File: src/rtl/meas_uart_scheduler.sv
// Shares one uart_send between the CC and DC measurement channels: latches each result and
// sends {SYNC, ID, VALUE} frames with round-robin arbitration and a tx_ready handshake.
module meas_uart_scheduler #(
   parameter logic [7:0] SYNC_BYTE   = 8'hA5,
   parameter logic [7:0] CC_ID       = 8'h01,
   parameter logic [7:0] DC_ID       = 8'h02,
   parameter int         ACC_TIMEOUT = 16
) (
   input  logic        fpga_clk1,
   input  logic        rst_n,
   input  logic [7:0]  cc_value,
   input  logic        cc_valid,
   input  logic [7:0]  dc_value,
   input  logic        dc_valid,
   input  logic        tx_ready,
   output logic [7:0]  tx_byte,
   output logic        tx_start,
   output logic        busy,
   output logic [15:0] frame_cnt,
   output logic [7:0]  drop_cnt
);
   localparam int TW = $clog2(ACC_TIMEOUT + 1);

   typedef enum logic [2:0] {IDLE, ARB, LOAD, WAIT_ACC, WAIT_DONE} state_t;

   // channel 0 = CC, channel 1 = DC
   state_t          state_q, state_d;
   logic [1:0][7:0] hold_q, hold_d, shad_q, shad_d;
   logic [1:0]      pend_q, pend_d, shv_q, shv_d;
   logic            last_q, last_d, gnt_q, gnt_d;
   logic [1:0]      idx_q, idx_d;
   logic [TW-1:0]   tmo_q, tmo_d;
   logic [7:0]      tx_byte_q, tx_byte_d;
   logic            tx_start_q, tx_start_d;
   logic [15:0]     frame_cnt_q, frame_cnt_d;
   logic [7:0]      drop_cnt_q, drop_cnt_d;

   logic [1:0]      vld, active, drops;
   logic [1:0][7:0] val;
   logic            arb_gnt, frame_end;
   logic [8:0]      drop_sum;
   logic [7:0]      load_byte;

   assign vld = {dc_valid, cc_valid};
   assign val = {dc_value, cc_value};

   always_comb begin
      case (pend_q)
         2'b01:   arb_gnt = 1'b0;
         2'b10:   arb_gnt = 1'b1;
         default: arb_gnt = ~last_q;
      endcase
      // a channel owns its frame from the ARB cycle that grants it until the frame ends
      for (int c = 0; c < 2; c++)
         active[c] = ((state_q == ARB) && (arb_gnt == 1'(c))) ||
                     ((state_q inside {LOAD, WAIT_ACC, WAIT_DONE}) && (gnt_q == 1'(c)));
      frame_end = (state_q == WAIT_DONE) && tx_ready && (idx_q == 2'd2);
      case (idx_q)
         2'd0:    load_byte = SYNC_BYTE;
         2'd1:    load_byte = gnt_q ? DC_ID : CC_ID;
         default: load_byte = hold_q[gnt_q];
      endcase
   end

   always_comb begin
      state_d     = state_q;
      hold_d      = hold_q;
      shad_d      = shad_q;
      pend_d      = pend_q;
      shv_d       = shv_q;
      last_d      = last_q;
      gnt_d       = gnt_q;
      idx_d       = idx_q;
      tmo_d       = tmo_q;
      tx_byte_d   = tx_byte_q;
      tx_start_d  = 1'b0;
      frame_cnt_d = frame_cnt_q;
      drops       = 2'b00;

      if (state_q == ARB) begin
         pend_d[arb_gnt] = 1'b0;
         gnt_d           = arb_gnt;
         last_d          = arb_gnt;
         idx_d           = 2'd0;
      end

      // granted hold stays frozen; new samples park in the shadow until frame end
      for (int c = 0; c < 2; c++) begin
         if (vld[c]) begin
            pend_d[c] = 1'b1;
            if (active[c]) begin
               shad_d[c] = val[c];
               shv_d[c]  = 1'b1;
               drops[c]  = shv_q[c];
            end else begin
               hold_d[c] = val[c];
               drops[c]  = pend_q[c];
            end
         end
         if (frame_end && (gnt_q == 1'(c)) && shv_d[c]) begin
            hold_d[c] = shad_d[c];
            shv_d[c]  = 1'b0;
         end
      end

      drop_sum   = {1'b0, drop_cnt_q} + 9'(drops[0]) + 9'(drops[1]);
      drop_cnt_d = drop_sum[8] ? 8'hFF : drop_sum[7:0];

      case (state_q)
         IDLE: if (|pend_q) state_d = ARB;
         // SYNC does not depend on the grant, so it can go out straight from ARB
         ARB: begin
            if (tx_ready) begin
               tx_byte_d  = SYNC_BYTE;
               tx_start_d = 1'b1;
               tmo_d      = '0;
               state_d    = WAIT_ACC;
            end else begin
               state_d = LOAD;
            end
         end
         LOAD: begin
            if (tx_ready) begin
               tx_byte_d  = load_byte;
               tx_start_d = 1'b1;
               tmo_d      = '0;
               state_d    = WAIT_ACC;
            end
         end
         WAIT_ACC: begin
            if (!tx_ready)                            state_d = WAIT_DONE;
            else if (tmo_q == TW'(ACC_TIMEOUT - 1))   state_d = LOAD;
            else                                      tmo_d   = tmo_q + 1'b1;
         end
         WAIT_DONE: begin
            if (tx_ready) begin
               if (idx_q != 2'd2) begin
                  idx_d   = idx_q + 2'd1;
                  state_d = LOAD;
               end else begin
                  frame_cnt_d = frame_cnt_q + 16'd1;
                  state_d     = IDLE;
               end
            end
         end
         default: state_d = IDLE;
      endcase
   end

   always_ff @(posedge fpga_clk1 or negedge rst_n) begin
      if (!rst_n) begin
         state_q     <= IDLE;
         hold_q      <= '0;
         shad_q      <= '0;
         pend_q      <= '0;
         shv_q       <= '0;
         last_q      <= 1'b1;
         gnt_q       <= 1'b0;
         idx_q       <= '0;
         tmo_q       <= '0;
         tx_byte_q   <= '0;
         tx_start_q  <= 1'b0;
         frame_cnt_q <= '0;
         drop_cnt_q  <= '0;
      end else begin
         state_q     <= state_d;
         hold_q      <= hold_d;
         shad_q      <= shad_d;
         pend_q      <= pend_d;
         shv_q       <= shv_d;
         last_q      <= last_d;
         gnt_q       <= gnt_d;
         idx_q       <= idx_d;
         tmo_q       <= tmo_d;
         tx_byte_q   <= tx_byte_d;
         tx_start_q  <= tx_start_d;
         frame_cnt_q <= frame_cnt_d;
         drop_cnt_q  <= drop_cnt_d;
      end
   end

   assign tx_byte   = tx_byte_q;
   assign tx_start  = tx_start_q;
   assign busy      = (state_q != IDLE);
   assign frame_cnt = frame_cnt_q;
   assign drop_cnt  = drop_cnt_q;
endmodule

File: config.mk
export PLATFORM = ihp-sg13g2
export DESIGN_NAME = meas_uart_scheduler
export DESIGN_NICKNAME = d
export VERILOG_FILES = /design/src/rtl/meas_uart_scheduler.sv
export SDC_FILE = /design/constraint.sdc
export NUM_CORES = 1
export LEC_CHECK = 0
export BUFFER_PORTS_ARGS = -buffer_cell sg13g2_buf_2
export CAP_MARGIN = 20
export CORE_MARGIN = 24
export CORE_UTILIZATION = 50
export CTS_CLUSTER_SIZE = 6
export DETAILED_ROUTE_END_ITERATION = 12
export PLACE_DENSITY = 0.73
export SYNTH_ARGS = -nofsm -noshare
export SYNTH_HDL_FRONTEND = slang
export SYNTH_SLANG_ARGS = --single-unit
File: constraint.sdc
create_clock -name fpga_clk1 -period 1.92 [get_ports fpga_clk1]
set_clock_uncertainty 0.15 [all_clocks]
set_input_delay 0.192 -clock fpga_clk1 [delete_from_list [all_inputs] [get_ports fpga_clk1]]
set_output_delay 0.192 -clock fpga_clk1 [all_outputs]
set_load 0.01 [all_outputs]
File: ihp-sg13g2_excerpts/config.mk
# From ihp-sg13g2/config.mk (excerpt)
# The design's config.mk overrides what is set with ?=.
export DONT_USE_CELLS += \
sg13g2_lgcp_1 \
sg13g2_sighold \
sg13g2_slgcp_1 \
sg13g2_dfrbp_2
export IO_PLACER_V ?= Metal2
export IO_PLACER_H ?= Metal3
export CORE_MARGIN ?= 17.5
export PLACE_DENSITY ?= 0.65
export MIN_ROUTING_LAYER    ?= Metal2
export MAX_ROUTING_LAYER    ?= Metal5
File: ihp-sg13g2_excerpts/tech.lef
# From ihp-sg13g2/lef/sg13g2_tech.lef (excerpt)
LAYER Metal2
  TYPE ROUTING ;
  DIRECTION VERTICAL ;
  PITCH 0.48 ;
  WIDTH 0.20 ;
END Metal2
LAYER Metal3
  TYPE ROUTING ;
  DIRECTION HORIZONTAL ;
  PITCH 0.42 ;
  WIDTH 0.20 ;
END Metal3
LAYER Metal4
  TYPE ROUTING ;
  DIRECTION VERTICAL ;
  PITCH 0.48 ;
  WIDTH 0.20 ;
END Metal4
LAYER Metal5
  TYPE ROUTING ;
  DIRECTION HORIZONTAL ;
  PITCH 0.42 ;
  WIDTH 0.20 ;
END Metal5
# From ihp-sg13g2/lef/sg13g2_stdcell.lef (excerpt)
SITE CoreSite
  CLASS CORE ;
  SIZE 0.48 BY 3.78 ;
END CoreSite
File: ihp-sg13g2_excerpts/setRC.tcl
# From ihp-sg13g2/setRC.tcl (excerpt)
# kohm/um and pF/um, for estimates until the routed wires are extracted.
set_layer_rc -layer Metal2 -resistance 2.53519E-03 -capacitance 1.69121E-04
set_layer_rc -layer Metal3 -resistance 1.54329E-03 -capacitance 1.82832E-04
set_layer_rc -layer Metal4 -resistance 6.31424E-04 -capacitance 1.66454E-04
set_layer_rc -layer Metal5 -resistance 6.84051E-04 -capacitance 8.57431E-05
set_wire_rc -signal -resistance 2.07259E-03 -capacitance 1.73072E-04
set_wire_rc -clock -resistance 2.48603E-03 -capacitance 1.44812E-04
File: ihp-sg13g2_excerpts/cells.lib
/* Excerpt of the cell library that the flow read, with its values unchanged. It holds, for a
   selection of cell families, the type with the most instances after synthesis of the first run. It
   also covers part of the worst setup path after layout of the first run. Some of that path's arcs
   have their delay table, with only the index points near the path's slews and loads. Of an arc's
   conditions, only those that set its delay on the path are kept. Everything else is left out. */
/* ihp-sg13g2/lib/sg13g2_stdcell_typ_1p20V_25C.lib */
library (sg13g2_stdcell_typ_1p20V_25C) {
  delay_model : table_lookup;
  capacitive_load_unit (1,pf);
  leakage_power_unit : "1pW";
  time_unit : "1ns";
  voltage_unit : "1V";
  input_threshold_pct_fall : 50;
  input_threshold_pct_rise : 50;
  nom_temperature : 25;
  nom_voltage : 1.2;
  output_threshold_pct_fall : 50;
  output_threshold_pct_rise : 50;
  slew_lower_threshold_pct_fall : 20;
  slew_lower_threshold_pct_rise : 20;
  slew_upper_threshold_pct_fall : 80;
  slew_upper_threshold_pct_rise : 80;
  operating_conditions (sg13g2_stdcell_typ_1p20V_25C) {
    process : 1;
    temperature : 25;
    voltage : 1.2;
  }
  lu_table_template (TIMING_DELAY_7x7ds1) {
    variable_1 : input_net_transition;
    variable_2 : total_output_net_capacitance;
  }
  cell (sg13g2_a22oi_1) {
    area : 10.8486;
    cell_leakage_power : 138.865;
    pin (Y) {
      direction : "output";
      function : "!((A1*A2)+(B1*B2))";
    }
    pin (A1) {
      direction : "input";
      capacitance : 0.00310361;
    }
    pin (A2) {
      direction : "input";
      capacitance : 0.00309569;
    }
    pin (B1) {
      direction : "input";
      capacitance : 0.00303787;
    }
    pin (B2) {
      direction : "input";
      capacitance : 0.00301539;
    }
  }
  cell (sg13g2_and2_2) {
    area : 10.8864;
    pin (X) {
      direction : "output";
      function : "(A*B)";
      timing () {
        related_pin : "B";
        timing_sense : positive_unate;
        timing_type : combinational;
        cell_rise (TIMING_DELAY_7x7ds1) {
          index_1 ("0.0186, 0.0966, 0.174");
          index_2 ("0.001, 0.0468");
          values ( \
            "0.0863817, 0.164218", \
            "0.119986, 0.198528", \
            "0.144608, 0.224905" \
          );
        }
      }
    }
    pin (A) {
      direction : "input";
      capacitance : 0.00253864;
    }
    pin (B) {
      direction : "input";
      capacitance : 0.00255322;
    }
  }
  cell (sg13g2_buf_2) {
    area : 9.072;
    pin (X) {
      direction : "output";
      function : "A";
      timing () {
        related_pin : "A";
        timing_sense : positive_unate;
        timing_type : combinational;
        cell_rise (TIMING_DELAY_7x7ds1) {
          index_1 ("0.0186, 0.0966, 0.174");
          index_2 ("0.001, 0.0468");
          values ( \
            "0.0560683, 0.126202", \
            "0.0935084, 0.164723", \
            "0.117733, 0.190429" \
          );
        }
      }
    }
    pin (A) {
      direction : "input";
      capacitance : 0.00261926;
    }
  }
  cell (sg13g2_dfrbpq_1) {
    area : 48.9888;
    cell_leakage_power : 510.516;
    pin (Q) {
      direction : "output";
      function : "IQ";
    }
    pin (CLK) {
      direction : "input";
      capacitance : 0.00276968;
    }
    pin (D) {
      direction : "input";
      capacitance : 0.00141962;
    }
    pin (RESET_B) {
      direction : "input";
      capacitance : 0.00508666;
    }
    ff (IQ,IQN) {
      clear : "RESET_B'";
      clocked_on : "CLK";
      next_state : "D";
    }
  }
  cell (sg13g2_inv_1) {
    area : 5.4432;
    cell_leakage_power : 63.0032;
    pin (Y) {
      direction : "output";
      function : "!(A)";
    }
    pin (A) {
      direction : "input";
      capacitance : 0.00286745;
    }
  }
  cell (sg13g2_mux2_1) {
    area : 18.144;
    cell_leakage_power : 246.339;
    pin (X) {
      direction : "output";
      function : "(!S*A0)+(S*A1)";
    }
    pin (A0) {
      direction : "input";
      capacitance : 0.00278055;
    }
    pin (A1) {
      direction : "input";
      capacitance : 0.00288461;
    }
    pin (S) {
      direction : "input";
      capacitance : 0.00505031;
    }
  }
  cell (sg13g2_nand2_1) {
    area : 7.2576;
    cell_leakage_power : 81.2456;
    pin (Y) {
      direction : "output";
      function : "!(A*B)";
      timing () {
        related_pin : "B";
        timing_sense : negative_unate;
        timing_type : combinational;
        cell_fall (TIMING_DELAY_7x7ds1) {
          index_1 ("0.0186, 0.0966");
          index_2 ("0.001, 0.0234, 0.039");
          values ( \
            "0.0350609, 0.128175, 0.191859", \
            "0.0596944, 0.16506, 0.229528" \
          );
        }
      }
    }
    pin (A) {
      direction : "input";
      capacitance : 0.00288593;
    }
    pin (B) {
      direction : "input";
      capacitance : 0.00297812;
    }
  }
  cell (sg13g2_xnor2_1) {
    area : 14.5152;
    pin (Y) {
      direction : "output";
      function : "!(A^B)";
      timing () {
        related_pin : "B";
        timing_sense : positive_unate;
        timing_type : combinational;
        when : "A";
        cell_fall (TIMING_DELAY_7x7ds1) {
          index_1 ("0.0186, 0.0966, 0.174");
          index_2 ("0.001, 0.0234");
          values ( \
            "0.0719399, 0.16319", \
            "0.103958, 0.197621", \
            "0.124748, 0.219568" \
          );
        }
      }
    }
    pin (A) {
      direction : "input";
      capacitance : 0.00562179;
    }
    pin (B) {
      direction : "input";
      capacitance : 0.00508831;
    }
  }
}
# Cells and area after synthesis of the first run, for the excerpt's cell types
[synth_cells_by_type]
columns = ["cell_type", "count", "total_area_um2"]
rows = [
  ["dfrbpq_1", 81, 3968.1],
  ["nand2_1", 51, 370.1],
  ["mux2_1", 33, 598.8],
  ["a22oi_1", 25, 271.2],
  ["inv_1", 23, 125.2],
  ["xnor2_1", 12, 174.2],
  ["and2_2", 1, 10.9],
  ["types not in the excerpt (21)", 139, 1349.9],
  ["total", 365, 6868.4],
]

# Cell delays on the worst setup path of the routed design of the first run
# With extracted wires. A load is pins plus wire; the timer also models wire resistance, so a delay can differ from the table's value at that load.
[layout_launch]
path_kind = "input to register"
port_arrival_ns = 0.1920
[layout_arcs]
columns = ["cell_type", "arc", "edges", "input_wire_delay_ns", "input_transition_ns", "load_pF", "cell_delay_ns"]
rows = [
  ["dlygate4sd3_1", "A to X", "rise to rise", 0.0000, 0.0001, 0.0037, 0.3447],
  ["buf_2", "A to X", "rise to rise", 0.0000, 0.0369, 0.0354, 0.1172],
  ["nand2_1", "B to Y", "rise to fall", 0.0009, 0.0812, 0.0109, 0.1002],
  ["nor4_2", "B to Y", "fall to rise", 0.0001, 0.0799, 0.0215, 0.2495],
  ["and4_1", "C to X", "rise to rise", 0.0002, 0.2340, 0.0150, 0.2524],
  ["and4_1", "D to X", "rise to rise", 0.0002, 0.0859, 0.0092, 0.1943],
  ["and2_2", "B to X", "rise to rise", 0.0000, 0.0610, 0.0145, 0.1277],
  ["nand3_1", "C to Y", "rise to fall", 0.0001, 0.0477, 0.0058, 0.0961],
  ["xnor2_1", "B to Y", "fall to fall", 0.0000, 0.0820, 0.0017, 0.1009],
]
[layout_path_end]
t_arrival_ns = 1.7764
t_required_ns = 1.9872
path_slack_ns = 0.2108

==> out/qor.yml, run 1 <==
cts_tree: "done"
muxShareOfSynthArea_pct: 8.72
fanout_violations: 1
grt_usage_pct: 6.06
postCtsSetupRepairBufs: 0
crit_path_end_kind: "flip-flop"
cellPowerDensity_nw_per_um2: 696
slew_violations: 0
drt-initial-drc-count: 109
cap_violations: 0
routed_wl_um: 11500
crit_required_ps: 1990
cp.arrival_ps: 1780
metal4_usage_pct: 0
hpwl_um: 8860
die_area_um2: 27300
root_buffer: "buf_4"
rsz0062_at_grt: "no"
dp.cells: 432
io_buffer_count: 54
synth_largest_area_cell: "dfrbpq_1"
num_rows: 30
p_leak_nw: 372
ant_nets: 0
drc: 0
numCtsBuffers: 17
nNetsFinal: 492
die_w_um: 165
start_util_pct: 51.7
grt_max_degree: 17
setup_violations: 0
gp_congestion: 0.490
r2r_start: "state_q[0]"
critPathLaunchType: "input pin"
synth_area_um2: 6870
fin_cells: 484
ys_top_cells_by_count: "dfrbpq_1 (81), nand2_1 (51), mux2_1 (33)"
vdd_drop_max_mv: 6.36
antenna_found_initial: 0
period_minus_slack_ps: 1710
path_class: "input pin to flip-flop"
synth_comb_area_leader: "simple AND/OR/NAND/NOR gates"
n_antenna_cell: 0
synth-compound-area-share_pct: 10.1
ff_latch_area_um2: 3970
outcome: "complete, but fails checks"
routedWlPerCell_um: 23.7
grt_use_metal3_pct: 9.48
path_max_fanout: 8
finalHoldViolCount: 0
cts_htree_levels: 4
synth.avg_cell_area_um2: 18.8
synth_xor_area_share_pct: 4.02
taps: 0
yosysTopAreaCellShare_pct: 57.8
num-fill-cells: 649
synth.most_common_cell: "dfrbpq_1"
metal2_usage_pct: 15.5
worstHoldStart: "tmo_q[4]"
grt_pass1_wl_um: 18600
grt_overflow: 0
syn_inst: 365
yosysUniqueCellTypes: 28
clk_pin_slew_worst_paths_ps: 30
drive_gt1_share_pct: 15.3
num_vias: 2810
power_w: 0.00573
multi_input_area_um2: 2670
clock_path_buffers: 2
synth_warnings: 1
grt_pass1_vias: 3092
synthFlopType: "dfrbpq_1"
synthSimpleGateAreaFrac_pct: 16.1
ys_seq_area_share_pct: 57.8
fin_crit_sh_pct: 89.0
die_y_um: 165
worstSetupStartpoint: "tx_ready"
dr.pass1.iters: 4
avgViaCountPerCell: 5.81
synthTopCellsByArea: "dfrbpq_1 (58%), mux2_1 (8.7%), nand2_1 (5.4%), a22oi_1 (3.9%), o21ai_1 (2.8%)"
core_area_um2: 13300
worstMarginPinSlew_ps: 490
io_pins: 55
pre_cts_ws_ps: 220
setup_tns_ps: 0
timing.fmax_ghz: 0.585
area_delta_synth_final_pct: 19.9
clk_latency_ps: 330
grt.busiest_layer: "Metal2"
clock-sinks: 81
fin_hold_ws_ps: 132
synth_nets: 386
slew_headroom_pct: 80.5
hp-class: "flip-flop to flip-flop"
violations: "fanout limit"
synth-seq-cells: 81
setup_ws_ps: 211
-- placed cells by master (no fill, tap or decap), types with 12 or more instances in the layout --
cell type | synthesis | final
nor2_1 | 19 | 19
mux2_1 | 33 | 33
dfrbpq_1 | 81 | 81
and2_1 | 14 | 14
a22oi_1 | 25 | 25
nand2_1 | 51 | 51
o21ai_1 | 21 | 21
xnor2_1 | 12 | 12
buf_2 | 0 | 54
a21oi_1 | 14 | 14
buf_8 | 1 | 16
inv_1 | 23 | 38
buf_1 | 11 | 25
dlygate4sd3_1 | 0 | 20
-- state kept, by name (all words and copies together), names as in the netlist, 2 cells and up --
signal	cells
frame_cnt	16
tmo_q	5
hold_q	16
state_q	3
drop_cnt	8
shv_q	2
tx_byte	8
idx_q	2
pend_q	2
shad_q	16
-- metal layers --
layer | share of wire (%) | up-vias | wire, um
Metal5 | 0 | - | 0
Metal4 | 1.7 | 0 | 192
Metal3 | 44 | 43 | 5000
Metal2 | 55 | 1219 | 6270
Metal1 | - | 1548 | -
-- cell type report --
| cell class | instances | area share [%] |
|---|---|---|
| clock buffers | 17 | 4.76 |
| clock inverters | 15 | 0.991 |
| inverters | 23 | 1.52 |
| multi-input cells | 249 | 32.4 |
| flip-flops and latches | 81 | 48.2 |
| repair buffers | 99 | 12.1 |
-- per-stage QoR --
stage | util, % | area, um^2
after floorplan | - | 6870
after global placement | 56.0 | 7440
final | 62.0 | 8240
after detailed placement | 56.0 | 7440
after global routing | 62.0 | 8240
after CTS | 62.0 | 8240
-- timing repair --
action                                  in CTS  in global routing
endpoints found under the setup margin       0                  0
gates resized for setup                      0                  0
hold buffers                                20                  0
hold endpoints to repair                    37                  0
-- critical path: stages --
cell	delay [ps]
dlygate4sd3_1	340
buf_2	120
nand2_1	100
nor4_2	250
and4_1	250
and4_1	190
and2_2	130
nand3_1	100
xnor2_1	100
-- power by group --
part | switching, W | internal [W] | total, W
clock network | 0.000443 | 0.000651 | 0.00109
logic | 0.000705 | 0.000672 | 0.00138
registers | 0.000226 | 0.00303 | 0.00326
-- cells by family (layout without fill, tap and decap cells) --
logic type	count (synthesis)	in the layout
AO/OA/AOI/OAI	68	68
AND/OR/NAND/NOR	129	129
multiplexers	33	33
buffers and inverters	35	154
XOR/XNOR	19	19
flip-flops	81	81
-- path summary, 6_finish.rpt --
path | to | slack, ps | cells after the start
max | frame_cnt[12] | 210 | 9
min | tmo_q[4] | 130 | 1
max reg2reg | frame_cnt[12] | 220 | 7
min reg2reg | tmo_q[4] | 130 | 1
max in group asynchronous | frame_cnt[2] | 800 | 4
min in group asynchronous | shad_q[2] | 300 | 2
Note: power is estimated with default switching activity, not from simulation.
==> run 2, diff against run 1 <==
PLACE_DENSITY = 0.76   (was 0.73)
clock period = 1.4 ns   (was 1.92 ns; I/O delays follow)
==> out/qor.yml, run 2 (same netlist as run 1, synthesis figures left out) <==
grt_max_degree: 17  # unchanged
fanout_violations: 1  # unchanged
io_buffer_count: 54  # unchanged
crit_path_end_kind: "flip-flop"
reg2reg_slack_ps: -100  # -320 ps
root_buffer: "buf_4"
io_pins: 55  # unchanged
taps: 0  # unchanged
nNetsFinal: 563  # +14%
die_y_um: 165  # unchanged
clock_path_buffers: 2  # unchanged
setup.worst_path.end: "frame_cnt[12]"
ff_latch_area_um2: 3980  # +0.27%
layout_common_cells: "dfrbpq_1 (75), buf_1 (72), buf_2 (68)"
cts_htree_levels: 4  # unchanged
setup_violations: 30  # +30
clk_pin_slew_worst_paths_ps: 30  # about the same
drt-initial-drc-count: 202  # +85%
grt_pass1_vias: 3346  # +8.2%
start_util_pct: 51.7  # unchanged
cellPowerDensity_nw_per_um2: 944  # +36%
postLayoutCoreUtil_pct: 68.3  # +6.3 points
num_rows: 30  # unchanged
r2r-end: "frame_cnt[12]"
grt_pass1_wl_um: 20800  # +12%
dr.pass1.iters: 4  # unchanged
cap_violations: 0  # unchanged
vdd_drop_max_mv: 12.4  # +96%
hp-class: "input pin to flip-flop"
routed_wl_um: 13100  # +14%
n_antenna_cell: 0  # unchanged
slew_violations: 0  # unchanged
design_area_um2: 9070  # +10%
period_minus_slack_ps: 1500
fin_hold_ws_ps: 15.3  # -116 ps
drc: 0  # unchanged
path_max_fanout: 5  # -3
clk_latency_ps: 340  # about the same
drive_gt1_share_pct: 23.1  # +7.8 points
critPathLaunchType: "flip-flop"
die_area_um2: 27300  # unchanged
fin_crit_sh_pct: 107
grt_usage_pct: 6.76  # +0.69 points
worstMarginPinSlew_ps: 239  # -251 ps
num-fill-cells: 583  # -10%
crit_required_ps: 1460  # -530 ps
clock-sinks: 81  # unchanged
gp_congestion: 0.484  # -1.2%
slew_headroom_pct: 90.5  # +10 points
worstSetupStartpoint: "state_q[2]"
routedWlPerCell_um: 23.6  # -0.49%
r2r_start: "state_q[2]"
setup_ws_ps: -101  # -312 ps
finalHoldViolCount: 0  # unchanged
die_w_um: 165  # unchanged
core_area_um2: 13300  # unchanged
avgViaCountPerCell: 5.81  # about the same
numCtsBuffers: 17  # unchanged
rsz0062_at_grt: "yes"
area_delta_synth_final_pct: 32.1
grt_overflow: 0  # unchanged
hpwl_um: 9420  # +6.3%
cp.arrival_ps: 1570  # -210 ps
num_vias: 3224  # +15%
antenna_found_initial: 0  # unchanged
ant_nets: 0  # unchanged
setup_tns_ps: -1850  # -1850 ps
timing.fmax_ghz: 0.666
power_w: 0.00856  # +49%
multi_input_area_um2: 2790  # +4.5%
outcome: "complete, but fails checks"
layout_commonest_cell: "dfrbpq_1"
cts_tree: "done"
reg2regPathDepth: 8  # +1
p_leak_nw: 338  # -9.2%
violations: "fanout limit, setup timing"
path_class: "flip-flop to flip-flop"
placed_area_um2: 7930  # +6.6%
-- run 2: changes by cell type in the layout (fill, tap and decap cells not counted), sizes merged --
cell,change
buf,+71
-- run 2: timing repair --
action                                  CTS  global route
setup buffers                            25            11
gates resized for setup                  18            16
pin swaps                                14            14
hold endpoints to repair                 40             0
hold buffers                             20             0
endpoints found under the setup margin   35            59
-- run 2: metrics by stage --
stage,cells,setup WS (ps)
final,555,-101
after detailed placement,479,-160
after floorplan,365,-64.6
after global routing,555,-180
after global placement,479,-81.2
after CTS,555,-68.2
-- run 2: worst max-delay path, cell delays in order, from the launching register on --
cell      delay, ps
dfrbpq_2        200
buf_2            80
nand2_2          60
nor4_2          170
and4_1          210
and4_1          150
and2_2          130
nand3_1         110
xnor2_1         120
-- run 2: worst min-delay path by stage --
stage,startpoint,end,slack [ps],depth (start not counted)
6_report,dc_valid,shad_q[12],20,4
5_1_grt,dc_valid,shad_q[9],-1,4
4_1_cts,dc_valid,shad_q[12],30,4
3_5_place_dp,tmo_q[4],tmo_q[4],120,1
3_3_place_gp,tmo_q[4],tmo_q[4],120,1
2_1_floorplan,tx_ready,state_q[2],50,1
-- run 2: metal layers --
metal | track usage, % | wire length, um
Metal2 | 18.6 | 7650
Metal3 | 9.50 | 5120
Metal4 | 0 | 309
Metal5 | 0 | 0
-- run 2: report_power, final --
group	total (W)	switching, W	internal [W]
clock network	0.00152	0.000626	0.000894
logic	0.00256	0.00122	0.00134
registers	0.00449	0.000314	0.00418
-- run 2: layout make-up --
type | count | area share (%)
Multi-Input combinational cell | 249 | 30.8
Clock buffer | 17 | 4.32
Inverter | 23 | 1.38
Timing Repair Buffer | 170 | 18.8
Clock inverter | 15 | 0.900
Sequential cell | 81 | 43.9
==> run 3, diff against run 2 <==
PLACE_DENSITY = 0.73   (was 0.76)
clock period = 1.7 ns   (was 1.4 ns; I/O delays follow)
==> out/qor.yml, run 3 (same netlist as run 1, synthesis figures left out) <==
fanout_violations: 1  # unchanged
antenna_found_initial: 0  # unchanged
nNetsFinal: 499  # -11%
cts_htree_levels: 4  # unchanged
cap_violations: 0  # unchanged
numCtsBuffers: 17  # unchanged
worstHoldStart: "tmo_q[4]"
r2r_start: "state_q[1]"
dr_wl_metal3_um: 5070  # -1.0%
design_area_um2: 8340  # -8.0%
period_minus_slack_ps: 1600  # +103 ps
crit_path_end_kind: "flip-flop"
grt_usage_pct: 6.09  # -0.66 points
layout_commonest_cell: "dfrbpq_1"
io_buffer_count: 54  # unchanged
reg2regPathDepth: 7  # -1
wl_metal2_um: 6650  # -13%
clock-sinks: 81  # unchanged
n_antenna_cell: 0  # unchanged
fin_crit_sh_pct: 94.3  # -13 points
cp.arrival_ps: 1670  # +100 ps
routed-wl-metal4_um: 143  # -54%
dp.cells: 438  # -8.6%
placed_area_um2: 7480  # -5.6%
clock_path_buffers: 2  # unchanged
holdPathEnd: "tmo_q[4]"
path_class: "flip-flop to flip-flop"
timing.fmax_ghz: 0.624  # -6.4%
clk_pin_slew_worst_paths_ps: 30  # about the same
gp_congestion: 0.486  # +0.37%
setup_ws_ps: 96.2  # +197 ps
internal-power_w: 0.00496  # -23%
start_util_pct: 51.7  # unchanged
setup_tns_ps: 0  # +1850 ps
pwr-share-clk_pct: 19.0  # +1.3 points
power_frac_comb_pct: 24.7  # -5.1 points
clk_latency_ps: 330  # about the same
pre_cts_ws_ps: 25.0  # +185 ps
hp-class: "flip-flop to flip-flop"
path_max_fanout: 8  # +3
fin_cells: 491  # -12%
critPathLaunchType: "flip-flop"
dr.pass1.iters: 4  # unchanged
die_area_um2: 27300  # unchanged
finalHoldViolCount: 0  # unchanged
rsz0062_at_grt: "no"
slew_headroom_pct: 90.2  # -0.29 points
drive_gt1_share_pct: 16.9  # -6.2 points
seq_power_share_pct: 56.4  # +4.0 points
whs_path_depth: 1  # -3
routed.top_layer: "Metal4"
num_vias: 2890  # -10%
switching_share_pct: 24.7  # -0.51 points
area_delta_synth_final_pct: 21.5
root_buffer: "buf_4"
drt-initial-drc-count: 111  # -45%
vdd_drop_max_mv: 7.89  # -37%
ant_nets: 0  # unchanged
grt_max_degree: 17  # unchanged
io_pins: 55  # unchanged
slew_violations: 0  # unchanged
grt_pass1_wl_um: 18800  # -9.5%
die_w_um: 165  # unchanged
postLayoutCoreUtil_pct: 62.8  # -5.5 points
switching_power_w: 0.00163  # -25%
num_rows: 30  # unchanged
taps: 0  # unchanged
layout_common_cells: "dfrbpq_1 (81), buf_2 (54), nand2_1 (51)"
setup_violations: 0  # -100%
crit_required_ps: 1770  # +310 ps
cts_tree: "done"
p_leak_nw: 360  # +6.6%
hpwl_um: 9060  # -3.8%
drc: 0  # unchanged
die_y_um: 165  # unchanged
worstMarginPinSlew_ps: 246  # +7.34 ps
grt_pass1_vias: 3023  # -9.7%
r2r-end: "drop_cnt[3]"
core_area_um2: 13300  # unchanged
grt_overflow: 0  # unchanged
num-fill-cells: 674  # +16%
routed_wl_um: 11900  # -9.3%
violations: "fanout limit"
cellPowerDensity_nw_per_um2: 789  # -16%
avgViaCountPerCell: 5.89  # +1.3%
routedWlPerCell_um: 24.2  # +2.5%
outcome: "complete, but fails checks"
reg2reg_slack_ps: 100  # +200 ps
## run 3: changes by cell type in the layout (fill, tap and decap cells not counted), moves of 5 or more
cell	before	now
buf_1	72	32
dfrbpq_2	6	0
buf_8	26	16
buf_2	68	54
dfrbpq_1	75	81
nand2_1	46	51
nand2_2	5	0
## run 3: worst max-delay path by stage
stage | startpoint | endpoint | slack, ps | depth (start not counted)
after detailed placement | state_q[1] | hold_q[11] | 20 | 8
final | state_q[1] | drop_cnt[3] | 100 | 7
after global routing | state_q[1] | hold_q[9] | 8 | 8
after floorplan | state_q[1] | frame_cnt[12] | 150 | 7
after CTS | state_q[1] | hold_q[10] | 3 | 8
after global placement | state_q[1] | hold_q[7] | 100 | 8
## run 3: critical path, stage by stage (launching register included)
cell and delay (ps):
dfrbpq_1 240, nor2_1 140, mux2_1 150, a22oi_1 100, mux2_1 220, a21oi_2 160
nor3_1 150, mux2_1 190
## run 3: layout make-up
type                       count  area (um^2)  share of cell area, %
sequential                    81         3970                   47.6
multi-input combinational    249         2730                   32.7
timing repair buffer         106         1050                   12.6
clock buffer                  17          392                   4.70
inverter                      23          125                   1.50
clock inverter                15         81.6                  0.978
## run 3: layer usage
| metal | vias up | GRT usage (%) |
|---|---|---|
| Metal3 | 37 | 9.39 |
| Metal5 | - | 0 |
| Metal2 | 1291 | 15.7 |
| Metal1 | 1562 | - |
| Metal4 | 0 | 0 |
## run 3: repair_timing
action / in CTS / in global routing
setup buffers: 0 / 1
hold endpoints to repair: 36 / 0
endpoints found under the setup margin: 0 / 25
gates resized for setup: 0 / 9
hold buffers: 20 / 0
## run 3: power groups by stage
stage / registers [W] / clock network (W) / logic [W]
6_report: 0.00371 / 0.00125 / 0.00162
5_1_grt: 0.00377 / 0.00135 / 0.00180
4_1_cts: 0.00371 / 0.00128 / 0.00160
3_5_place_dp: 0.00374 / 0 / 0.00156
3_3_place_gp: 0.00372 / 0 / 0.00152
2_1_floorplan: 0.00366 / 0 / 0.00113
## run 3: per-stage QoR
stage | hold WS [ps] | power, W
2_1_floorplan | 75.9 | 0.00479
3_3_place_gp | 118 | 0.00524
3_5_place_dp | 119 | 0.00530
4_1_cts | 129 | 0.00659
5_1_grt | 135 | 0.00692
6_report | 128 | 0.00658
